==> src/rtl/uart_pkg.sv <==
// ============================================================================
// Module      : uart_pkg
// Description : Shared constants for the MMIO UART transmitter: register
//               offsets, FSM state encoding and STATUS bit positions.
// Revision    : 1.0 - initial release
// ============================================================================
`default_nettype none

package uart_pkg;

    localparam logic [4:0] OFF_DATA   = 5'h00;
    localparam logic [4:0] OFF_STATUS = 5'h08;
    localparam logic [4:0] OFF_DIV    = 5'h10;

    localparam logic [1:0] ST_IDLE  = 2'd0;
    localparam logic [1:0] ST_START = 2'd1;
    localparam logic [1:0] ST_DATA  = 2'd2;
    localparam logic [1:0] ST_STOP  = 2'd3;

    localparam int STAT_BUSY    = 0;
    localparam int STAT_FULL    = 1;
    localparam int STAT_EMPTY   = 2;
    localparam int STAT_OVF     = 3;
    localparam int STAT_CNT_LSB = 4;

endpackage

`default_nettype wire

==> src/rtl/sync_fifo.sv <==
// ============================================================================
// Module      : sync_fifo
// Description : Single-clock FIFO with a register-array head; simultaneous
//               push and pop are both honoured when not empty.
// Revision    : 1.0 - initial release
// ============================================================================
`default_nettype none

module sync_fifo #(
    parameter int WIDTH = 8,
    parameter int DEPTH = 8
) (
    input  logic                       clk,
    input  logic                       rst,
    input  logic                       push,
    input  logic                       pop,
    input  logic [WIDTH-1:0]           din,
    output logic [WIDTH-1:0]           dout,
    output logic [$clog2(DEPTH):0]     count,
    output logic                       full,
    output logic                       empty
);

    localparam int AW = $clog2(DEPTH);
    localparam int CW = AW + 1;

    logic [WIDTH-1:0] r_mem [DEPTH];
    logic [AW-1:0]    r_wr_ptr;
    logic [AW-1:0]    r_rd_ptr;
    logic [CW-1:0]    r_count;
    logic             w_do_push;
    logic             w_do_pop;

    // A pop on the same edge frees a slot, so a push into a full FIFO still lands
    assign w_do_pop  = pop && !empty;
    assign w_do_push = push && (!full || w_do_pop);

    always_ff @(posedge clk) begin
        if (w_do_push) begin
            r_mem[r_wr_ptr] <= din;
        end
    end

    always_ff @(posedge clk) begin
        if (rst) begin
            r_wr_ptr <= '0;
            r_rd_ptr <= '0;
            r_count  <= '0;
        end else begin
            if (w_do_push) begin
                r_wr_ptr <= r_wr_ptr + 1'b1;
            end
            if (w_do_pop) begin
                r_rd_ptr <= r_rd_ptr + 1'b1;
            end
            case ({w_do_push, w_do_pop})
                2'b10:   r_count <= r_count + 1'b1;
                2'b01:   r_count <= r_count - 1'b1;
                default: r_count <= r_count;
            endcase
        end
    end

    assign dout  = r_mem[r_rd_ptr];
    assign count = r_count;
    assign full  = (r_count == CW'(DEPTH));
    assign empty = (r_count == '0);

endmodule

`default_nettype wire

==> src/rtl/mmio_uart_tx.sv <==
// ============================================================================
// Module      : mmio_uart_tx
// Description : Memory-mapped 8N1 UART transmitter with a byte FIFO, a
//               programmable bit divider and combinational register reads.
// Revision    : 1.0 - initial release
// ============================================================================
`default_nettype none

module mmio_uart_tx
    import uart_pkg::*;
#(
    parameter logic [12:0] BASE_ADDR  = 13'h1000,
    parameter int          FIFO_DEPTH = 8,
    parameter logic [15:0] DIV_RESET  = 16'd434
) (
    input  logic        clk,
    input  logic        rst,
    input  logic [12:0] address,
    input  logic [63:0] data_write,
    input  logic        mem_wr,
    output logic [63:0] data_read,
    output logic        hit,
    output logic        tx
);

    localparam int CW = $clog2(FIFO_DEPTH) + 1;

    logic [4:0]    w_offset;
    logic          w_wr_data;
    logic          w_wr_status;
    logic          w_wr_div;
    logic [7:0]    w_head;
    logic [CW-1:0] w_count;
    logic [4:0]    w_cnt_ext;
    logic          w_full;
    logic          w_empty;
    logic          w_pop;
    logic          w_busy;
    logic          w_baud_zero;
    logic [15:0]   w_div_m1;
    logic [1:0]    r_state;
    logic [1:0]    w_state_nxt;
    logic          r_ovf;
    logic [15:0]   r_div;
    logic [15:0]   r_baud;
    logic [2:0]    r_bitcnt;
    logic [7:0]    r_shift;
    logic          r_tx;
    logic          w_unused_ok;

    assign w_offset    = address[4:0];
    assign hit         = (address[12:5] == BASE_ADDR[12:5]);
    assign w_wr_data   = hit && mem_wr && (w_offset == OFF_DATA);
    assign w_wr_status = hit && mem_wr && (w_offset == OFF_STATUS);
    assign w_wr_div    = hit && mem_wr && (w_offset == OFF_DIV);
    assign w_unused_ok = &{1'b0, data_write[63:16]};

    sync_fifo #(
        .WIDTH (8),
        .DEPTH (FIFO_DEPTH)
    ) u_fifo (
        .clk   (clk),
        .rst   (rst),
        .push  (w_wr_data),
        .pop   (w_pop),
        .din   (data_write[7:0]),
        .dout  (w_head),
        .count (w_count),
        .full  (w_full),
        .empty (w_empty)
    );

    always_ff @(posedge clk) begin
        if (rst) begin
            r_ovf <= 1'b0;
        end else if (w_wr_data && w_full && !w_pop) begin
            r_ovf <= 1'b1;
        end else if (w_wr_status && data_write[3]) begin
            r_ovf <= 1'b0;
        end
    end

    // A divider of zero would stall the baud counter, so it is clamped to one
    always_ff @(posedge clk) begin
        if (rst) begin
            r_div <= DIV_RESET;
        end else if (w_wr_div) begin
            r_div <= (data_write[15:0] == 16'd0) ? 16'd1 : data_write[15:0];
        end
    end

    assign w_div_m1    = r_div - 16'd1;
    assign w_baud_zero = (r_baud == 16'd0);

    always_ff @(posedge clk) begin
        if (rst) begin
            r_state <= ST_IDLE;
        end else begin
            r_state <= w_state_nxt;
        end
    end

    always_comb begin
        w_state_nxt = r_state;
        case (r_state)
            ST_IDLE:  if (!w_empty) w_state_nxt = ST_START;
            ST_START: if (w_baud_zero) w_state_nxt = ST_DATA;
            ST_DATA:  if (w_baud_zero && (r_bitcnt == 3'd7)) w_state_nxt = ST_STOP;
            ST_STOP:  if (w_baud_zero) w_state_nxt = w_empty ? ST_IDLE : ST_START;
            default:  w_state_nxt = ST_IDLE;
        endcase
    end

    always_comb begin
        w_pop  = !w_empty && ((r_state == ST_IDLE) ||
                              ((r_state == ST_STOP) && w_baud_zero));
        w_busy = (r_state != ST_IDLE);
    end

    // Bit timing: every bit (including start/stop) holds for div cycles, and the
    // divider is re-sampled only when a new bit begins
    always_ff @(posedge clk) begin
        if (rst) begin
            r_tx     <= 1'b1;
            r_shift  <= 8'd0;
            r_baud   <= 16'd0;
            r_bitcnt <= 3'd0;
        end else begin
            case (r_state)
                ST_IDLE: begin
                    if (w_pop) begin
                        r_shift <= w_head;
                        r_tx    <= 1'b0;
                        r_baud  <= w_div_m1;
                    end
                end
                ST_START: begin
                    if (w_baud_zero) begin
                        r_tx     <= r_shift[0];
                        r_baud   <= w_div_m1;
                        r_bitcnt <= 3'd0;
                    end else begin
                        r_baud <= r_baud - 16'd1;
                    end
                end
                ST_DATA: begin
                    if (w_baud_zero) begin
                        if (r_bitcnt == 3'd7) begin
                            r_tx <= 1'b1;
                        end else begin
                            r_shift  <= {1'b0, r_shift[7:1]};
                            r_tx     <= r_shift[1];
                            r_bitcnt <= r_bitcnt + 3'd1;
                        end
                        r_baud <= w_div_m1;
                    end else begin
                        r_baud <= r_baud - 16'd1;
                    end
                end
                ST_STOP: begin
                    if (w_baud_zero) begin
                        if (w_pop) begin
                            r_shift <= w_head;
                            r_tx    <= 1'b0;
                            r_baud  <= w_div_m1;
                        end
                    end else begin
                        r_baud <= r_baud - 16'd1;
                    end
                end
                default: r_tx <= 1'b1;
            endcase
        end
    end

    assign tx        = r_tx;
    assign w_cnt_ext = 5'(w_count);

    always_comb begin
        data_read = 64'h0;
        if (hit) begin
            case (w_offset)
                OFF_STATUS: begin
                    data_read[STAT_BUSY]  = w_busy;
                    data_read[STAT_FULL]  = w_full;
                    data_read[STAT_EMPTY] = w_empty;
                    data_read[STAT_OVF]   = r_ovf;
                    data_read[STAT_CNT_LSB +: 4] = w_cnt_ext[3:0];
                end
                OFF_DIV:  data_read[15:0] = r_div;
                default:  data_read = 64'h0;
            endcase
        end
    end

endmodule

`default_nettype wire

==> config.mk <==
export PLATFORM = asap7
export DESIGN_NAME = mmio_uart_tx
export DESIGN_NICKNAME = d
export VERILOG_FILES = /design/src/rtl/uart_pkg.sv /design/src/rtl/sync_fifo.sv /design/src/rtl/mmio_uart_tx.sv
export SDC_FILE = /design/constraint.sdc
export NUM_CORES = 1
export LEC_CHECK = 0
export BUFFER_PORTS_ARGS = -buffer_cell BUFx4_ASAP7_75t_R
export CORE_MARGIN = 0.75
export CORE_UTILIZATION = 35
export CORNER = BC
export DETAILED_ROUTE_END_ITERATION = 6
export PLACE_DENSITY_LB_ADDON = 0.2
export RECOVER_POWER = 100
export REMOVE_ABC_BUFFERS = 1
export SLEW_MARGIN = 20
export SYNTH_ARGS = -nofsm -noshare
export SYNTH_HDL_FRONTEND = slang
export SYNTH_SLANG_ARGS = --single-unit
==> constraint.sdc <==
# times in ps, capacitances in fF
create_clock -name clk -period 260 [get_ports clk]
set_input_delay 26 -clock clk [delete_from_list [all_inputs] [get_ports clk]]
set_output_delay 26 -clock clk [all_outputs]
set_load 10 [all_outputs]
==> impl_metrics.yaml, run 1 <==
global_route:
  grt_util_m4_pct: 1.57
  gr-total-overflow: 0
  busiest_layer: "M2"
  m2_usage_pct: 18.3
  m3_usage_pct: 15.0
  grt_pass1_vias: 6577
  grtUsageTotal_pct: 7.60
  grt_start_max_net_pins: 52
  grt_pass1_wl_microns: 3300
sta:
  hold_violations: 0
  setup_viol: 0
  fin_skew_ps: 6.54
  min_period_ps: 252
  layout_setup_ws_ps: 7.89
  fin_crit_sh_pct: 97.0
  grt_setup_unrepaired: "false"
  fmax_ghz: 3.97
  max_slew_margin_pct: 64.3
  drv_slew: 0
  worst_pin_slew_ps: 114
drt:
  num_vias: 7145
  m4WireLength_microns: 92
  drt-total-wl_microns: 2120
  vias_per_cell: 6.81
  wl_m3_microns: 1010
  wl_per_cell_microns: 2.02
  drt_iter0_markers: 158
  drc: 0
  wl_m2_microns: 959
  dr.pass1.iters: 4
  final_antenna_net_count: 0
clock_tree:
  htreeDepth: 4
  cts_buffer_depth: 2
  clkSinkCount: 124
  cts_root_buf: "BUFx4"
  clock_latency_ps: 65
  cts_buffers: 17
  path_clk_slew_ps: 13
  cts_tree: "done"
status:
  status: "finished clean"
setup_path:
  end_kind: "register"
  crit_family: "simple AND/OR/NAND/NOR gates"
  cp_slowest_stage_delay_ps: 45
  crit_fanout: 16
  crit_cells: 7
  worstPathRequired_ps: 321
  crit_buf_inv: 1
  slowest_stage: "DFFHQNx1"
  r2r_cells: 7
  cp.arrival_ps: 313
  startpoint_type: "register"
  critPathKind: "register to register"
  crit_chain: "AND5x1, AND4x2, AO211x2, AND4x1, BUFx2, NOR2x1, AO21x1"
floorplanning:
  die_height_microns: 18.6
  ioPinCount: 146
  row_count: 63
  dieArea_sq_um: 345
  die_x_microns: 18.6
  coreArea_sq_um: 290
  start_util_pct: 35.2
synth:
  synth.cell_area_sq_um: 102
  syn-mean-instance-area_sq_um: 0.124
  synth_fa_ha_area_share_pct: 0.200
  synth-seq-cells: 124
  synth_simple_gate_area_share_pct: 26.5
  synth_cell_types: 37
  synthXorXnorAreaFrac_pct: 2.51
  synth_comb_area_leader: "simple AND/OR/NAND/NOR gates"
  ys.warnings.count: 1
  synthArstFlopShare_pct: 0
  synth_cells: 825
  synthFlopType: "DFFHQNx1"
  synth_compound_area_share_pct: 24.3
  seq_area_frac_synth_pct: 35.4
pwr:
  peakVddDrop_uv: 8470
  power-per-cell-area_nw_per_um2: 25800
  p_leak_nw: 77.0
final_layout:
  mostFrequentLayoutCell: "DFFHQNx1"
  fin_cells: 1049
  fill_cells: 1506
  layout-drive-gt1-share_pct: 33.2
  syn2layout_area_growth_pct: 15.6
  utilization_pct: 40.7
  num_antenna_cells: 0
  nNetsFinal: 991
  final_cell_mix: "121 x DFFHQNx1, 82 x AO21x1, 80 x NOR2x1"
worst_hold_path:
  holdPathStages: 3
  min-delay-path-class: "primary input to register"
placement:
  dpl_worst_slack_ps: 8.43
  placed_cells: 984
  gp_congestion: 0.537
  post-dp-hpwl_microns: 1490
  port_buffers: 49
run:
  cap_violations: 0
-- synthesized netlist by cell type (all sizes together) (2+ instances only) --
cell type    n  area, sq um
DFFHQN     124         36.2
BUF        110         8.65
AO21        94         8.40
NOR2        80         7.00
NAND2       77         6.74
INV         59         2.58
OA211       49         5.72
OR3         36         3.15
AND3        35         3.06
OA21        26         2.65
AND2        17         1.49
AOI21       16         1.87
AND4        12         1.25
XNOR2       12         1.92
AOI211      11         1.92
AND5        10         2.22
OAI21       10         1.17
OR2          9        0.787
OAI22        8         1.17
AO221        6        0.875
OR4          6        0.612
XOR2         4        0.642
AO32         3        0.350
OR5          3        0.350
NOR3         2        0.452
OA22         2        0.292
-- timing repair --
action                                 4_1_cts  5_1_grt
setup buffers                                0        2
hold buffers                                27        4
endpoints found under the hold margin       79       11
gates resized for setup                      3        1
setup endpoints to repair                    1        1
-- path summary, 6_finish.rpt --
kind	to	slack, ps	from
setup reg to reg	u_fifo.r_mem[3][5]	8	r_baud[14]
hold reg to reg	tx	46	tx
hold / removal	u_fifo.r_mem[3][7]	1	data_write[7]
setup / recovery	u_fifo.r_mem[3][5]	8	r_baud[14]
-- layer usage --
metal	vias to the layer above	share of wire [%]
M1	2900	-
M2	3911	45
M3	264	48
M4	70	4.3
M5	0	2.7
M6	0	0
M7	-	0
-- power by group --
| group | internal [mW] | switching (mW) | total (mW) |
|---|---|---|---|
| Combinational | 0.525 | 0.646 | 1.17 |
| Sequential | 0.846 | 0.0545 | 0.901 |
| Clock | 0.565 | 0.405 | 0.970 |
-- logic make-up (layout without fill, tap and decap cells) --
logic type	after synthesis	after routing
AO/OA/AOI/OAI	227	227
flip-flops	124	124
buffers and inverters	169	220
adder cells (fa/ha/maj)	1	1
AND/OR/NAND/NOR	287	287
XOR/XNOR	16	16
other	1	48
-- registers in the layout, indices dropped and copies added (netlist names), named ones only --
register,count
r_bitcnt,3
r_state,2
r_div,16
r_shift,8
r_baud,16
u_fifo.r_wr_ptr,3
u_fifo.r_rd_ptr,3
u_fifo.count,4
u_fifo.r_mem,64
tx,1
r_ovf,1
-- stage by stage --
step	hold slack, ps	power, mW	setup TNS (ps)	cell area [sq um]
after global routing	0.868	3.13	0	118
after detailed placement	46.0	2.08	0	109
after CTS	0.145	3.05	0	118
after global placement	46.0	2.08	0	109
after floorplan	20.7	1.83	-1417	95.5
final	0.968	3.04	0	118
-- area by class of cell --
cell class | instances | area (sq um) | area share [%]
clock inverter | 12 | 2.78 | 2.36
clock buffer | 20 | 4.68 | 3.97
multi-input combinational | 531 | 54.6 | 46.2
tap | 126 | 3.67 | 3.11
inverter | 59 | 2.58 | 2.19
tie | 48 | 2.10 | 1.78
timing repair buffer | 129 | 11.4 | 9.67
sequential | 124 | 36.2 | 30.7
-- worst min-delay path: stages --
cell	delay [ps]
BUFx2	10
BUFx4	22
AO21x1	17
No activity file was read; power rests on OpenSTA's default activity.
==> run 2, diff against run 1 <==
- ABC_AREA: default -> 1
- SYNTH_HIERARCHICAL: default -> 1
- SYNTH_MINIMUM_KEEP_SIZE: default -> 0
==> impl_metrics.yaml, run 2 <==
status:
  status: "finished clean"
clock_tree:
  clock_latency_ps: 65
  clkSinkCount: 124
  cts_buffers: 17
  htreeDepth: 4
  path_clk_slew_ps: 11
  cts_tree: "done"
  cts_buffer_depth: 2
  cts_root_buf: "BUFx4"
global_route:
  grt_pass1_vias: 7258
  grt_pass1_wl_microns: 3640
  grt_start_max_net_pins: 33
  gr-total-overflow: 0
  grtUsageTotal_pct: 7.77
synth:
  yosys.area.top_type: "DFFHQNx1"
  synth_cell_types: 38
  synth_cells: 922
  synthArstFlopShare_pct: 0
  ys_top_cells_by_area: "DFFHQNx1 33%, NAND2x1 9.8%, OA21x2 9.1%"
  ys.warnings.count: 33
  synth.cell_area_sq_um: 111
  synthTopCellsByCount: "124 x DFFHQNx1, 124 x NAND2x1, 99 x OA21x2"
  synth_top_area_share_pct: 32.5
  syn-mean-instance-area_sq_um: 0.121
  synth-seq-cells: 124
  synthFlopType: "DFFHQNx1"
  seq_area_frac_synth_pct: 32.5
floorplanning:
  coreArea_sq_um: 312
  row_count: 65
  ioPinCount: 146
  die_x_microns: 19.3
  dieArea_sq_um: 373
  start_util_pct: 35.7
  die_height_microns: 19.3
final_layout:
  regMostFlops: "u_fifo/r_mem"
  syn2layout_area_growth_pct: 15.3
  mostFrequentLayoutCell: "NAND2x1"
  nNetsFinal: 1123
  num_antenna_cells: 0
  utilization_pct: 41.1
  final_cell_mix: "123 x NAND2x1, 122 x DFFHQNx1, 99 x OA21x2"
  multi_input_area_sq_um: 63.7
  layout-drive-gt1-share_pct: 33.7
  fill_cells: 1634
  top_regs: "u_fifo/r_mem: 64 flops, r_baud: 16 flops, r_div: 16 flops"
  largest_reg_flops: 64
  regArea_sq_um: 36.2
  finalInstanceArea_sq_um: 128
pwr:
  total_power_mw: 1.70
  peakVddDrop_uv: 4770
  swShare_pct: 25.5
  power-per-cell-area_nw_per_um2: 13300
  p_switching_uw: 434
  seq_power_share_pct: 42.3
  pwr-share-clk_pct: 50.8
  comb_power_share_pct: 7.0
  p_leak_nw: 92.1
  power.internal_mw: 1.27
drt:
  wl_per_cell_microns: 1.97
  final_antenna_net_count: 0
  drc: 0
  drt-total-wl_microns: 2330
  dr.pass1.iters: 2
  vias_per_cell: 6.57
  num_vias: 7782
  drt_iter0_markers: 74
setup_path:
  critPathKind: "register to output port"
  crit_fanout: 13
  crit_end: "data_read[0]"
  r2r_cells: 9
  cp.arrival_ps: 224
  crit_path_start: "r_state[0]"
  reg2reg_slack_ps: 11
  startpoint_type: "register"
  end_kind: "output port"
  worstPathRequired_ps: 234
  timing.rr.start: "r_baud[1]"
  r2r_end: "r_shift[7]"
sta:
  drv_slew: 0
  fin_crit_sh_pct: 96.0
  holdWs_ps: 2.51
  max_slew_margin_pct: 70.6
  worst_pin_slew_ps: 94.0
  grt_setup_unrepaired: "false"
  min_period_ps: 250
  hold_violations: 0
  setup_viol: 0
  fmax_ghz: 4.01
  fin_skew_ps: 6.28
placement:
  dpl-instance-area_sq_um: 119
  port_buffers: 49
  gp_congestion: 0.527
  post-dp-hpwl_microns: 1670
worst_hold_path:
  min-delay-path-class: "primary input to register"
run:
  cap_violations: 0
run 2: cell count changes after synthesis, sizes merged, moves of 16 or more:
cell / previous run / this run
OA21: 26 / 99
NAND2: 77 / 138
AND3: 35 / 19
OA211: 49 / 7
BUF: 110 / 87
OR3: 36 / 0
OAI21: 10 / 44
AOI21: 16 / 60
INV: 59 / 87
run 2: timing repair:
item / 4_1_cts / 5_1_grt
pin swaps: 0 / 7
hold buffers: 30 / 3
setup endpoints to repair: 1 / 62
resized for setup: 3 / 2
setup buffers: 0 / 16
endpoints found under the hold margin: 64 / 3
run 2: worst min-delay path by stage:
stage / slack [ps] / cells past startpoint / endpoint / start
2_1_floorplan: 21 / 1 / r_baud[0] / rst
3_3_place_gp: 44 / 2 / u_fifo/r_mem[7][4] / u_fifo/r_mem[7][4]
3_5_place_dp: 44 / 2 / u_fifo/r_mem[7][1] / u_fifo/r_mem[7][1]
4_1_cts: 1 / 3 / r_div[12] / data_write[12]
5_1_grt: 0.1 / 3 / r_div[11] / data_write[11]
6_report: 3 / 3 / r_baud[10] / rst
run 2: cell type report:
type                       instances  share of cell area (%)
inverter                          87                    3.15
clock buffer                      22                    3.58
sequential                       124                    28.2
clock inverter                     9                   0.989
timing repair buffer             141                    9.83
tie                               48                    1.64
multi-input combinational        623                    49.6
tap                              130                    2.96
run 2: through the flow:
step	cells	setup TNS [ps]	setup WS, ps
floorplan	882	-8171	-108
global placement	1104	-1.24	-0.330
detailed placement	1104	-10.5	-1.52
CTS	1165	0	4.24
global route	1184	0	0.194
finish	1184	0	10.5
run 2: cell families (layout without fill, tap and decap cells):
kind of cell               after synthesis  in the layout  synth area share [%]
AOI/OAI and AO/OA                      324            324                  30.4
DFF                                    124            124                  32.5
other                                    1             48                0.0393
adders and majority gates                1              1                 0.184
and+or+nand+nor                        279            279                  23.9
buffers and inverters                  174            259                  10.2
xor gates and xnor gates                19             19                  2.74
run 2: critical path: stages (launching register included):
cell and delay [ps]:
DFFHQNx2 48, AND2x2 21, BUFx4f 24, INVx2 14, AO32x1 25, BUFx4 25
run 2: per-layer routing:
layer | vias to the layer above | wire, microns | GRT usage, %
M1 | 3198 | - | -
M6 | 0 | 0 | 0
M7 | - | 0 | 0
M3 | 241 | 1140 | 15.6
M2 | 4246 | 1010 | 18.4
M4 | 97 | 102 | 1.70
M5 | 0 | 78 | 1.99
run 2: power groups by stage:
stage / Combinational (mW) / Clock (mW) / Sequential, mW
finish: 0.118 / 0.863 / 0.719
global route: 0.122 / 0.895 / 0.719
CTS: 0.117 / 0.873 / 0.720
detailed placement: 0.107 / 0 / 0.743
global placement: 0.107 / 0 / 0.743
floorplan: 0.0706 / 0 / 0.743
==> run 3, diff against run 2 <==
- CORE_UTILIZATION: 35 -> 52
- PLACE_DENSITY: default -> 0.79
- PLACE_DENSITY_LB_ADDON: 0.2 -> default
==> impl_metrics.yaml, run 3 (same netlist as run 2, synthesis figures left out) <==
status:
  status: "finished clean"
final_layout:
  finalInstanceArea_sq_um: 126
  mostFrequentLayoutCell: "NAND2x1"
  largest_reg_flops: 64
  fin_cells: 1145
  syn2layout_area_growth_pct: 13.7
  top_regs: "u_fifo/r_mem: 64 flops, r_baud: 16 flops, r_div: 16 flops"
  final_cell_mix: "124 x NAND2x1, 122 x DFFHQNx1, 99 x OA21x2"
  layout-drive-gt1-share_pct: 32.6
  nNetsFinal: 1107
  num_antenna_cells: 0
  regMostFlops: "u_fifo/r_mem"
drt:
  wl_m2_microns: 791
  drt-total-wl_microns: 2100
  m4WireLength_microns: 152
  final_antenna_net_count: 0
  dr.pass1.iters: 4
  num_vias: 7756
  drt_iter0_markers: 161
  wl_per_cell_microns: 1.84
  drc: 0
  vias_per_cell: 6.77
  wl_m3_microns: 1090
setup_path:
  critPathKind: "register to register"
  worstPathRequired_ps: 313
  end_kind: "register"
  cp_slowest_stage_delay_ps: 43
  slowest_stage: "DFFHQNx1"
  critPathMostFrequentCell: "NOR2x2"
  crit_chain: "NAND2x2, NOR2x2, BUFx3, AND3x1, NAND2x1, NOR2x1, NOR2x2, AO21x1, AND3x2"
  crit_fanout: 11
  startpoint_type: "register"
  cp.arrival_ps: 306
pwr:
  p_switching_uw: 451
  comb_power_share_pct: 7.1
  power-per-cell-area_nw_per_um2: 13600
  total_power_mw: 1.72
  swShare_pct: 26.2
  seq_power_share_pct: 41.8
  p_leak_nw: 91.1
  pwr-share-clk_pct: 51.1
  power.internal_mw: 1.27
  peakVddDrop_uv: 5600
floorplanning:
  row_count: 53
  die_height_microns: 16.1
  start_util_pct: 53.3
  die_x_microns: 16.1
  dieArea_sq_um: 260
  coreArea_sq_um: 209
  ioPinCount: 146
placement:
  placed_cells: 1077
  dpl-instance-area_sq_um: 118
  port_buffers: 49
  post-dp-hpwl_microns: 1530
  dpl_worst_slack_ps: -3.43
  gp_congestion: 0.553
clock_tree:
  cts_tree: "done"
  cts_buffer_depth: 2
  cts_root_buf: "BUFx4"
  clkSinkCount: 124
  cts_buffers: 17
  clock_latency_ps: 63
  htreeDepth: 4
  path_clk_slew_ps: 12
global_route:
  grt_pass1_wl_microns: 3410
  grt_start_max_net_pins: 33
  gr-total-overflow: 0
  grt_pass1_vias: 7298
  grtUsageTotal_pct: 9.94
sta:
  min_period_ps: 253
  drv_slew: 0
  fin_skew_ps: 5.20
  layout_setup_ws_ps: 7.34
  worst_pin_slew_ps: 134
  setup_viol: 0
  grt_setup_unrepaired: "true"
  max_slew_margin_pct: 58.1
  fin_crit_sh_pct: 97.2
  hold_violations: 0
  holdWs_ps: 1.83
  fmax_ghz: 3.96
run:
  cap_violations: 0
worst_hold_path:
  min-delay-path-class: "primary input to register"
run 3: layout make-up:
type                    count  area, sq um
inverters                  87         4.04
repair buffers            125         11.3
multi-input cells         623         63.6
clock inverters            10         1.55
fillers                  1099         82.2
well taps                 106         3.09
clock buffers              22         4.55
flip-flops and latches    124         36.2
tie cells                  48         2.10
run 3: critical path: cells and delay by family, from the launching register on:
kind | cells | cell delay (ps)
flip-flops | 1 | 43
AND/OR/NAND/NOR | 7 | 157
AO/OA/AOI/OAI | 1 | 17
buffers and inverters | 1 | 20
run 3: final timing paths:
kind	start	to	slack [ps]	cells after the start
max	r_baud[0]	r_shift[7]	7	9
min	data_write[0]	u_fifo/r_mem[4][0]	2	3
max reg2reg	r_baud[0]	r_shift[7]	7	9
min reg2reg	u_fifo/r_mem[7][7]	u_fifo/r_mem[7][7]	45	2
run 3: timing repair:
action | 4_1_cts | 5_1_grt
hold buffers | 18 | 2
endpoints found under the setup margin | 6 | 62
gates resized for setup | 3 | 2
hold endpoints to repair | 63 | 4
pin swaps | 1 | 7
setup buffers | 2 | 14
run 3: per-layer routing:
layer,GRT usage (%),up-vias,share of wire (%)
M3,21.5,369,52
M7,0,-,0
M5,2.19,0,3.4
M2,21.7,4120,38
M4,2.60,100,7.2
M1,-,3167,-
M6,0,0,0
run 3: power groups by stage:
stage	Clock (mW)	Combinational, mW	Sequential [mW]
after detailed placement	0	0.112	0.744
final	0.881	0.122	0.720
after CTS	0.884	0.118	0.720
after floorplan	0	0.0706	0.743
after global placement	0	1.88	0.883
after global routing	0.911	1.98	0.862
run 3: stage by stage:
step | utilization, % | TNS [ps]
finish | 60.6 | 0
global route | 60.6 | -0.749
CTS | 60.0 | 0
detailed placement | 56.3 | -20.9
global placement | 56.3 | -16.1
floorplan | - | -8171
